$ cat config.mk
export PLATFORM = ihp-sg13g2
export DESIGN_NAME = serpent_sbox_layer_seq_flat
export DESIGN_NICKNAME = d
export VERILOG_FILES = /design/src/rtl/serpent_sbox_layer_seq_if.sv /design/src/rtl/serpent_sbox_layer_seq.sv /design/src/flat_wrapper.sv
export SDC_FILE = /design/constraint.sdc
export NUM_CORES = 1
export LEC_CHECK = 0
export BUFFER_PORTS_ARGS = -buffer_cell sg13g2_buf_2
export CORE_UTILIZATION = 35
export CTS_CLUSTER_DIAMETER = 100
export DETAILED_ROUTE_END_ITERATION = 10
export SLEW_MARGIN = 30
export SYNTH_ARGS = -nofsm -noshare
export SYNTH_HDL_FRONTEND = slang
export SYNTH_SLANG_ARGS = --single-unit
$ cat constraint.sdc
create_clock -name i_clk -period 2.5 [get_ports i_clk]
set_input_delay 0.5 -clock i_clk [delete_from_list [all_inputs] [get_ports i_clk]]
set_output_delay 0.5 -clock i_clk [all_outputs]
set_load 0.01 [all_outputs]
$ cat src/rtl/serpent_sbox_layer_seq_if.sv
// Handshake and data bundle for the multi-cycle Serpent S-box layer.
// The member names match the original flat port list, so call sites only
// have to change how the ports are connected, not what the signals are called.
interface serpent_sbox_layer_seq_if;
  logic         i_valid;
  logic         o_ready;
  logic         i_decrypt;
  logic [2:0]   i_sbox_index;
  logic [31:0]  i_word_0;
  logic [31:0]  i_word_1;
  logic [31:0]  i_word_2;
  logic [31:0]  i_word_3;
  logic         o_valid;
  logic         i_ready;
  logic         i_flush;
  logic [31:0]  o_word_0;
  logic [31:0]  o_word_1;
  logic [31:0]  o_word_2;
  logic [31:0]  o_word_3;
  logic [127:0] o_data;

  modport master (
    output i_valid, i_decrypt, i_sbox_index,
    output i_word_0, i_word_1, i_word_2, i_word_3,
    output i_ready, i_flush,
    input  o_ready, o_valid,
    input  o_word_0, o_word_1, o_word_2, o_word_3, o_data
  );

  modport slave (
    input  i_valid, i_decrypt, i_sbox_index,
    input  i_word_0, i_word_1, i_word_2, i_word_3,
    input  i_ready, i_flush,
    output o_ready, o_valid,
    output o_word_0, o_word_1, o_word_2, o_word_3, o_data
  );
endinterface

$ cat src/rtl/serpent_sbox_layer_seq.sv
// Multi-cycle Serpent S-box layer (forward S0..S7 and their inverses) on a
// 128-bit bitsliced state. LANES 4-bit columns are substituted per cycle, so a
// block takes 32/LANES cycles between acceptance and a valid result.
// Column i is {w3[i],w2[i],w1[i],w0[i]}; S-box output bit k lands in word k, bit i.
module serpent_sbox_layer_seq #(
  parameter int LANES = 8
) (
  input  logic i_clk,
  input  logic i_rst,
  serpent_sbox_layer_seq_if.slave bus
);

  localparam int BEATS = (LANES > 0) ? (32 / LANES) : 1;
  localparam int CW    = (BEATS > 1) ? $clog2(BEATS) : 1;
  localparam logic [CW-1:0] LAST_BEAT = CW'(BEATS - 1);

  if (LANES != 1 && LANES != 2 && LANES != 4 && LANES != 8 &&
      LANES != 16 && LANES != 32) begin : g_bad_lanes
    $error("serpent_sbox_layer_seq: LANES must be 1, 2, 4, 8, 16 or 32");
  end

  // One 64-bit constant per table, entry v in bits [4v+3:4v].
  // Index is {decrypt, sbox_index}: 0..7 forward S0..S7, 8..15 InvS0..InvS7.
  localparam logic [63:0] SBOX [16] = '{
    64'hC90724DE_B56A1F83,  // S0
    64'h43D68EB1_A50972CF,  // S1
    64'h25B04E1D_FAC39768,  // S2
    64'hE57A421D_369C8BF0,  // S3
    64'hD7E9A452_6B0C38F1,  // S4
    64'h176D8E30_C9A4B25F,  // S5
    64'h0A3DF19E_B6485C27,  // S6
    64'h6539AC47_B28E0FD1,  // S7
    64'h289F74E1_C56A0B3D,  // InvS0
    64'h0AD1974B_3C6FE285,  // InvS1
    64'h7A85D630_21EB4F9C,  // InvS2
    64'h1F842C53_D6EB7A90,  // InvS3
    64'h1DF46BC2_E79A3805,  // InvS4
    64'h0AC7356B_ED1492F8,  // InvS5
    64'hB8C27E94_0635D1AF,  // InvS6
    64'h241A7BC5_8FE9D603   // InvS7
  };

  typedef enum logic [1:0] {
    IDLE,
    BUSY,
    DONE
  } state_e;

  state_e        state_q, state_d;
  logic [CW-1:0] cnt_q, cnt_d;
  logic          valid_q, valid_d;
  logic          dec_q, dec_d;
  logic [2:0]    idx_q, idx_d;
  logic [31:0]   win_q [4];
  logic [31:0]   win_d [4];
  logic [31:0]   res_q [4];
  logic [31:0]   res_d [4];

  logic          accept;
  logic [3:0]    tbl;
  logic [4:0]    col;
  logic [3:0]    nib;
  logic [3:0]    sub;

  // Ready is combinational so a DONE block can hand over and accept in one cycle.
  assign bus.o_ready = !i_rst && !bus.i_flush &&
                       ((state_q == IDLE) || ((state_q == DONE) && bus.i_ready));

  assign bus.o_valid  = valid_q;
  assign bus.o_word_0 = res_q[0];
  assign bus.o_word_1 = res_q[1];
  assign bus.o_word_2 = res_q[2];
  assign bus.o_word_3 = res_q[3];
  assign bus.o_data   = {res_q[3], res_q[2], res_q[1], res_q[0]};

  // Next-state logic: flush overrides everything, then IDLE/BUSY/DONE sequencing.
  always_comb begin
    state_d = state_q;
    cnt_d   = cnt_q;
    valid_d = valid_q;
    dec_d   = dec_q;
    idx_d   = idx_q;
    win_d   = win_q;
    res_d   = res_q;
    accept  = 1'b0;
    tbl     = {dec_q, idx_q};
    col     = '0;
    nib     = '0;
    sub     = '0;

    if (bus.i_flush) begin
      state_d = IDLE;
      valid_d = 1'b0;
      cnt_d   = '0;
    end else begin
      case (state_q)
        IDLE: begin
          if (bus.i_valid) accept = 1'b1;
        end
        BUSY: begin
          for (int unsigned l = 0; l < LANES; l++) begin
            col = 5'((32'(cnt_q) * LANES) + l);
            nib = {win_q[3][col], win_q[2][col], win_q[1][col], win_q[0][col]};
            sub = SBOX[tbl][{nib, 2'b00} +: 4];
            res_d[0][col] = sub[0];
            res_d[1][col] = sub[1];
            res_d[2][col] = sub[2];
            res_d[3][col] = sub[3];
          end
          // With a single beat the counter simply wraps; it is cleared on the next accept.
          cnt_d = cnt_q + 1'b1;
          if (cnt_q == LAST_BEAT) begin
            state_d = DONE;
            valid_d = 1'b1;
          end
        end
        DONE: begin
          if (bus.i_ready) begin
            valid_d = 1'b0;
            if (bus.i_valid) accept = 1'b1;
            else             state_d = IDLE;
          end
        end
        default: begin
          state_d = IDLE;
          valid_d = 1'b0;
        end
      endcase
    end

    if (accept) begin
      win_d[0] = bus.i_word_0;
      win_d[1] = bus.i_word_1;
      win_d[2] = bus.i_word_2;
      win_d[3] = bus.i_word_3;
      dec_d    = bus.i_decrypt;
      idx_d    = bus.i_sbox_index;
      cnt_d    = '0;
      state_d  = BUSY;
    end
  end

  // State, latched block and result registers with synchronous reset.
  always_ff @(posedge i_clk) begin
    if (i_rst) begin
      state_q <= IDLE;
      cnt_q   <= '0;
      valid_q <= 1'b0;
      dec_q   <= 1'b0;
      idx_q   <= '0;
      win_q   <= '{default: '0};
      res_q   <= '{default: '0};
    end else begin
      state_q <= state_d;
      cnt_q   <= cnt_d;
      valid_q <= valid_d;
      dec_q   <= dec_d;
      idx_q   <= idx_d;
      win_q   <= win_d;
      res_q   <= res_d;
    end
  end

endmodule
$ cat src/flat_wrapper.sv
// flat-port wrapper written by rule: the top's interface ports become plain ports
module serpent_sbox_layer_seq_flat 
#(
  parameter int LANES = 8
)
  (i_clk, i_rst, bus_i_valid, bus_i_decrypt, bus_i_sbox_index, bus_i_word_0, bus_i_word_1, bus_i_word_2, bus_i_word_3, bus_i_ready, bus_i_flush, bus_o_ready, bus_o_valid, bus_o_word_0, bus_o_word_1, bus_o_word_2, bus_o_word_3, bus_o_data);
  serpent_sbox_layer_seq_if bus_i ();
  input  logic i_clk;
  input  logic i_rst;
  input wire logic [$bits(bus_i.i_valid)-1:0] bus_i_valid;
  input wire logic [$bits(bus_i.i_decrypt)-1:0] bus_i_decrypt;
  input wire logic [$bits(bus_i.i_sbox_index)-1:0] bus_i_sbox_index;
  input wire logic [$bits(bus_i.i_word_0)-1:0] bus_i_word_0;
  input wire logic [$bits(bus_i.i_word_1)-1:0] bus_i_word_1;
  input wire logic [$bits(bus_i.i_word_2)-1:0] bus_i_word_2;
  input wire logic [$bits(bus_i.i_word_3)-1:0] bus_i_word_3;
  input wire logic [$bits(bus_i.i_ready)-1:0] bus_i_ready;
  input wire logic [$bits(bus_i.i_flush)-1:0] bus_i_flush;
  output wire logic [$bits(bus_i.o_ready)-1:0] bus_o_ready;
  output wire logic [$bits(bus_i.o_valid)-1:0] bus_o_valid;
  output wire logic [$bits(bus_i.o_word_0)-1:0] bus_o_word_0;
  output wire logic [$bits(bus_i.o_word_1)-1:0] bus_o_word_1;
  output wire logic [$bits(bus_i.o_word_2)-1:0] bus_o_word_2;
  output wire logic [$bits(bus_i.o_word_3)-1:0] bus_o_word_3;
  output wire logic [$bits(bus_i.o_data)-1:0] bus_o_data;
  assign bus_i.i_valid = bus_i_valid;
  assign bus_i.i_decrypt = bus_i_decrypt;
  assign bus_i.i_sbox_index = bus_i_sbox_index;
  assign bus_i.i_word_0 = bus_i_word_0;
  assign bus_i.i_word_1 = bus_i_word_1;
  assign bus_i.i_word_2 = bus_i_word_2;
  assign bus_i.i_word_3 = bus_i_word_3;
  assign bus_i.i_ready = bus_i_ready;
  assign bus_i.i_flush = bus_i_flush;
  assign bus_o_ready = bus_i.o_ready;
  assign bus_o_valid = bus_i.o_valid;
  assign bus_o_word_0 = bus_i.o_word_0;
  assign bus_o_word_1 = bus_i.o_word_1;
  assign bus_o_word_2 = bus_i.o_word_2;
  assign bus_o_word_3 = bus_i.o_word_3;
  assign bus_o_data = bus_i.o_data;
  serpent_sbox_layer_seq #(.LANES(LANES)) u_core (.i_clk(i_clk), .i_rst(i_rst), .bus(bus_i));
endmodule
==> results of run 1 <==
==> logic make-up after synthesis <==
| logic type | count (synthesis) | share of synthesized area, % |
|---|---|---|
| buffers and inverters | 769 | 16.1 |
| AND/OR/NAND/NOR | 1519 | 25.1 |
| multiplexers | 102 | 5.28 |
| flip-flops | 265 | 25.3 |
| XOR/XNOR | 42 | 1.19 |
| AO/OA/AOI/OAI | 1372 | 27.0 |
| other | 1 | 0.0141 |
==> path summary, 6_finish.rpt <==
path / startpoint / to / slack [ns] / cells past startpoint
worst max register to register: u_core.cnt_q[1] / u_core.bus.o_word_3[1] / 0.02 / 12
worst min register to register: u_core.win_q[109] / u_core.win_q[109] / 0.30 / 2
worst max-delay path: u_core.cnt_q[1] / u_core.bus.o_word_3[1] / 0.02 / 12
worst min-delay path: u_core.win_q[109] / u_core.win_q[109] / 0.30 / 2
==> metal layers <==
layer	wire length, µm	vias to the layer above	GRT usage, %
Metal4	18100	253	1.30
Metal1	-	15800	-
Metal3	81600	2451	21.2
Metal5	3320	-	0.490
Metal2	76400	16000	28.6
==> per-stage QoR <==
step	power [mW]	setup WS, ns
after detailed placement	8.43	0.0391
final	12.7	0.0170
after floorplan	7.68	0.821
after CTS	12.7	0.0308
after global routing	13.1	0.000586
after global placement	8.42	0.0832
==> placed cells by master, fill, tap and decap left out, drive strengths merged, types with 86 or more instances in the layout <==
cell / netlist / final
a21oi: 489 / 489
nand2: 566 / 566
nand3: 171 / 171
tiehi: 1 / 265
a221oi: 164 / 164
and2: 86 / 86
dfrbpq: 265 / 265
a22oi: 132 / 132
buf: 712 / 1287
o21ai: 508 / 508
nor2: 284 / 284
==> timing repair <==
| action | CTS | global route |
|---|---|---|
| setup buffers | 0 | 4 |
| endpoints found under the setup margin | 0 | 19 |
| gates resized for setup | 0 | 4 |
==> cells in the mapped netlist (9+ instances only) <==
cell      instances
nand3b_1         30
buf_4           137
and3_1           20
nor2_1          274
nor2_2           10
buf_2           183
a22oi_1         132
nor2b_1          46
a21o_1           79
buf_1           310
dfrbpq_1        265
nand2_1         562
nor3_1           71
o21ai_1         508
mux2_1           59
buf_8            78
xnor2_1          35
and2_1           85
nor4_1           40
inv_2            11
or3_1            20
or4_1             9
or2_1            44
nand3_1         171
nand4_1          35
nand2b_1         74
a21oi_1         487
inv_1            43
mux4_1           43
a221oi_1        164
==> state kept, by name, summed over array words and instances, names as in the netlist <==
register	count
u_core.state_q	2
u_core.bus.o_word_2	32
u_core.bus.o_valid	1
u_core.win_q	128
u_core.cnt_q	2
u_core.bus.o_word_0	32
u_core.bus.o_word_3	32
u_core.bus.o_word_1	32
u_core.dec_q	1
u_core.idx_q	3
==> cell type report <==
cell class	instances	area share, %
multi-input cells	3035	51.8
flip-flops and latches	265	22.4
repair buffers	1237	18.0
clock buffers	50	3.87
tie cells	265	3.32
inverters	57	0.597
clock inverters	3	0.0313
==> power breakdown <==
part	internal [mW]	total (mW)	switching [mW]
combinational	0.886	2.53	1.65
sequential	5.89	5.96	0.0644
clock	2.88	4.25	1.37
total	9.66	12.7	3.08
==> worst max-delay path: cells and delay by family, from the launching register on <==
kind,cells,cell delay (ns)
AOI/OAI and AO/OA,5,0.64
buffers and inverters,4,0.83
DFF,1,0.31
muxes,1,0.32
and+or+nand+nor,2,0.22
==> results.yml, run 1 <==
synth:
  yosys.area.top_type: "dfrbpq_1"
  yosysSeqAreaShare_pct: 25.3
  synthFlopType: "dfrbpq_1"
  yosysUniqueCellTypes: 42
  synth-seq-cells: 265
  yosysTopAreaCellShare_pct: 25.3
  syn_area_um2: 51300
  syn_inst: 4070
  synth_warnings: 1
  syn_area_per_cell_um2: 12.6
  synthTopCellsByArea: "dfrbpq_1 (25%), o21ai_1 (9.0%), a21oi_1 (8.6%)"
run_status:
  status: "finished, final reports clean"
power_and_ir_drop:
  p_per_area_nw_per_um2: 220
  leakage_nw: 5630
  vdd_ir_drop_max_uv: 5440
setup_path:
  crit_fanout: 8
  cp_data_arrival_time_ns: 2.63
  cpMostUsedCell: "buf_1"
  timing_worst_setup_path_type: "reg -> reg"
  slowest_delay_ns: 0.32
  path_cells: "buf_1 > mux4_1 > buf_1 > buf_1 > and2_1 > a22oi_1 > nand3_1 > o21ai_1 > a221oi_1 > o21ai_1 > buf_1 > o21ai_1"
  critPathCaptureType: "register"
  slowest_stage: "mux4_1"
  worstPathRequired_ns: 2.64
  critPathLaunchType: "register"
cts:
  clk_pin_slew_ns: 0.02
  clkSinkCount: 265
  numCtsBuffers: 43
  htree_levels: 3
  clk_latency_ns: 0.29
  cts_tree: "built"
  clock_path_buffers: 3
  cts_hold_buf: 0
  cts-root-buf: "buf_16"
cells_and_area:
  drive_gt1_share_pct: 13.4
  n_antenna_cell: 0
  multi_input_area_um2: 30100
  final_nets: 5041
  regArea_um2: 13000
  postLayoutCoreUtil_pct: 40.1
  fill_cells: 9481
  synthToLayoutAreaGrowth_pct: 13.0
  stdcell_count: 4912
  finalInstanceArea_um2: 58000
timing:
  fmax_mhz: 403
  hold_ws_ns: 0.296
  drv_fanout: 0
  worst_clock_skew_ns: 0.0115
  fin_crit_sh_pct: 99.3
  setup_violations: 0
  layout_min_cycle_time_ns: 2.48
  final-hold-violation-count: 0
  slew_headroom_pct: 77.6
  fin_setup_tns_ns: 0
  rsz0062_at_grt: "false"
  max_slew.worst_pin.slew_ns: 0.561
  slew_violations: 0
floorplanning:
  num_io_pins: 395
  initial_core_util_pct: 35.5
  die_h_um: 418
  die_x_um: 418
  n_tap_cell: 0
  row_count: 100
  coreArea_um2: 145000
  dieArea_um2: 175000
global_route:
  antenna_found_initial: 0
  grt_usage_pct: 12.7
  global_route.overflow_total: 0
  grt_max_degree: 9
  first_global_vias: 32400
  grt_first_pass_wirelength_um: 257000
detailed_routing:
  ant_nets: 0
  first_pass_iters: 5
  drcViolationCount: 0
  vias: 34500
  wl_per_cell_um: 36.5
  wirelength_um: 179000
  viasPerCell: 7.03
  drtIter0Drc: 3619
place:
  port-buffer-count: 394
  dpl.cell_count: 4855
  place.gp.congestion: 0.632
  hpwlAfterDp_um: 148000
  dpl_cell_area_um2: 55700
job:
  drv_cap: 0
min_path:
  hp-class: "reg -> reg"
(Power assumes the default switching activity.)
==> run 2: changes to the inputs <==
PLACE_DENSITY = 0.54   (was default)
SLEW_MARGIN = 25   (was 30)
==> run 2 against run 1 <==
Against the previous run:
- critical path depth shrank 1
- utilization increased by 0.49 points
- maximum frequency rose by 3.5%
- power rose by 1.5%
- clock skew is 0.0034 ns higher
- count of clock-buffer cells in the layout rose by 1
- register-to-register slack improved by 0.08 ns
- cell area grew 1.2%
- die area unchanged
- final cell count rose by 0.73%
- routed wire length up 4.7%
- highest routed layer unchanged
==> results.yml, run 2 (synthesis gave the netlist of run 1 again) <==
detailed_routing:
  vias: 34300
  first_pass_iters: 5
  wirelength_um: 188000
  ant_nets: 0
  wl_per_cell_um: 38.0
  drtIter0Drc: 3510
  drcViolationCount: 0
  viasPerCell: 6.92
floorplanning:
  num_io_pins: 395
  die_h_um: 418
  die_x_um: 418
  dieArea_um2: 175000
  n_tap_cell: 0
  coreArea_um2: 145000
  initial_core_util_pct: 35.5
  row_count: 100
place:
  place.gp.congestion: 0.591
  pre_cts_ws_ns: -0.0800
  port-buffer-count: 394
  dpl_cell_area_um2: 56000
  hpwlAfterDp_um: 154000
setup_path:
  cp_data_arrival_time_ns: 2.55
  cp-startpoint: "u_core.cnt_q[0]"
  timing_worst_setup_path_type: "reg -> reg"
  critPathCaptureType: "register"
  path_cells: "buf_8 > buf_16 > mux4_1 > buf_2 > buf_1 > buf_1 > or4_1 > o21ai_1 > a221oi_1 > buf_2 > a21oi_1"
  worstRegToRegCells: 11
  crit_fanout: 8
  r2r-start: "u_core.cnt_q[0]"
  slowest_stage: "a221oi_1"
  r2r_slack_ns: 0.10
  r2r-end: "u_core.bus.o_word_0[25]"
  slowest_delay_ns: 0.49
  critPathLaunchType: "register"
  worstPathRequired_ns: 2.65
timing:
  fin_crit_sh_pct: 95.9
  slew_headroom_pct: 76.4
  hold_ws_ns: 0.292
  layout_min_cycle_time_ns: 2.40
  setup_ws_ns: 0.102
  setup_violations: 0
  worst_clock_skew_ns: 0.0149
  fmax_mhz: 417
  final-hold-violation-count: 0
  fin_setup_tns_ns: 0
  drv_fanout: 0
  slew_violations: 0
  max_slew.worst_pin.slew_ns: 0.592
power_and_ir_drop:
  leakage_nw: 5590
  p_per_area_nw_per_um2: 220
  vdd_ir_drop_max_uv: 4810
global_route:
  first_global_vias: 33000
  grt_max_degree: 9
  global_route.overflow_total: 0
  antenna_found_initial: 2
  grt_usage_pct: 13.4
  grt_first_pass_wirelength_um: 267000
run_status:
  status: "finished, final reports clean"
cells_and_area:
  finalInstanceArea_um2: 58700
  layout_common_cells: "buf_1 (664), nand2_1 (560), buf_2 (550)"
  largest_reg_flops: 128
  synthToLayoutAreaGrowth_pct: 14.4
  final_nets: 5079
  n_antenna_cell: 0
  top_register: "u_core.win_q"
  postLayoutCoreUtil_pct: 40.6
  drive_gt1_share_pct: 14.5
  final_common_cell: "buf_1"
cts:
  clk_pin_slew_ns: 0.02
  cts_hold_buf: 0
  cts_tree: "built"
  cts-root-buf: "buf_16"
  htree_levels: 3
  clk_latency_ns: 0.29
  clkSinkCount: 265
  clock_path_buffers: 3
  numCtsBuffers: 44
job:
  drv_cap: 0
min_path:
  worstHoldEndpoint: "u_core.win_q[109]"
  hp-class: "reg -> reg"
  hold_depth: 2
  hold_start: "u_core.win_q[109]"
==> run 2: through the flow <==
| stage | total power [mW] | instances |
|---|---|---|
| after floorplan | 7.68 | 4334 |
| after global placement | 8.49 | 4882 |
| after detailed placement | 8.49 | 4882 |
| after CTS | 12.9 | 4941 |
| after global routing | 13.3 | 4948 |
| final | 12.9 | 4948 |
==> run 2: critical path, delay by kind of cell, from the launching register on <==
| kind | cells | cell delay (ns) |
|---|---|---|
| compound gates | 3 | 0.61 |
| mux | 1 | 0.36 |
| simple gates | 1 | 0.14 |
| flops | 1 | 0.19 |
| buf+inv | 6 | 0.96 |
==> run 2: what timing repair did <==
item                                    CTS  global route
setup buffers                             7             8
pin swaps                                 1             2
resized for setup                         2            29
endpoints found under the setup margin    4            19
==> run 2: cell type report <==
type	count	area, µm²
multi-input cells	3035	30100
tie cells	265	1920
fillers	9514	85900
flip-flops and latches	265	13000
clock buffers	51	2310
repair buffers	1274	11000
clock inverters	1	10.9
inverters	57	354
==> run 2: worst max path at each step <==
stage,endpoint
3_3_place_gp,u_core.bus.o_word_1[1]
4_1_cts,u_core.bus.o_word_1[25]
6_report,u_core.bus.o_word_0[25]
3_5_place_dp,u_core.bus.o_word_1[17]
2_1_floorplan,u_core.bus.o_word_1[15]
5_1_grt,u_core.bus.o_word_1[25]
==> run 2: metal layers <==
metal   wire length (µm)  global-route usage [%]  share of wire, %
Metal5              2600                   0.481               1.4
Metal4             17300                    1.15               9.2
Metal3             84400                    21.8                45
Metal2             83600                    30.9                44
==> run 2: power by group <==
part,internal [mW],total [mW],switching (mW)
clock network,2.97,4.38,1.41
registers,5.89,5.95,0.0612
logic,0.912,2.60,1.68
total,9.77,12.9,3.15
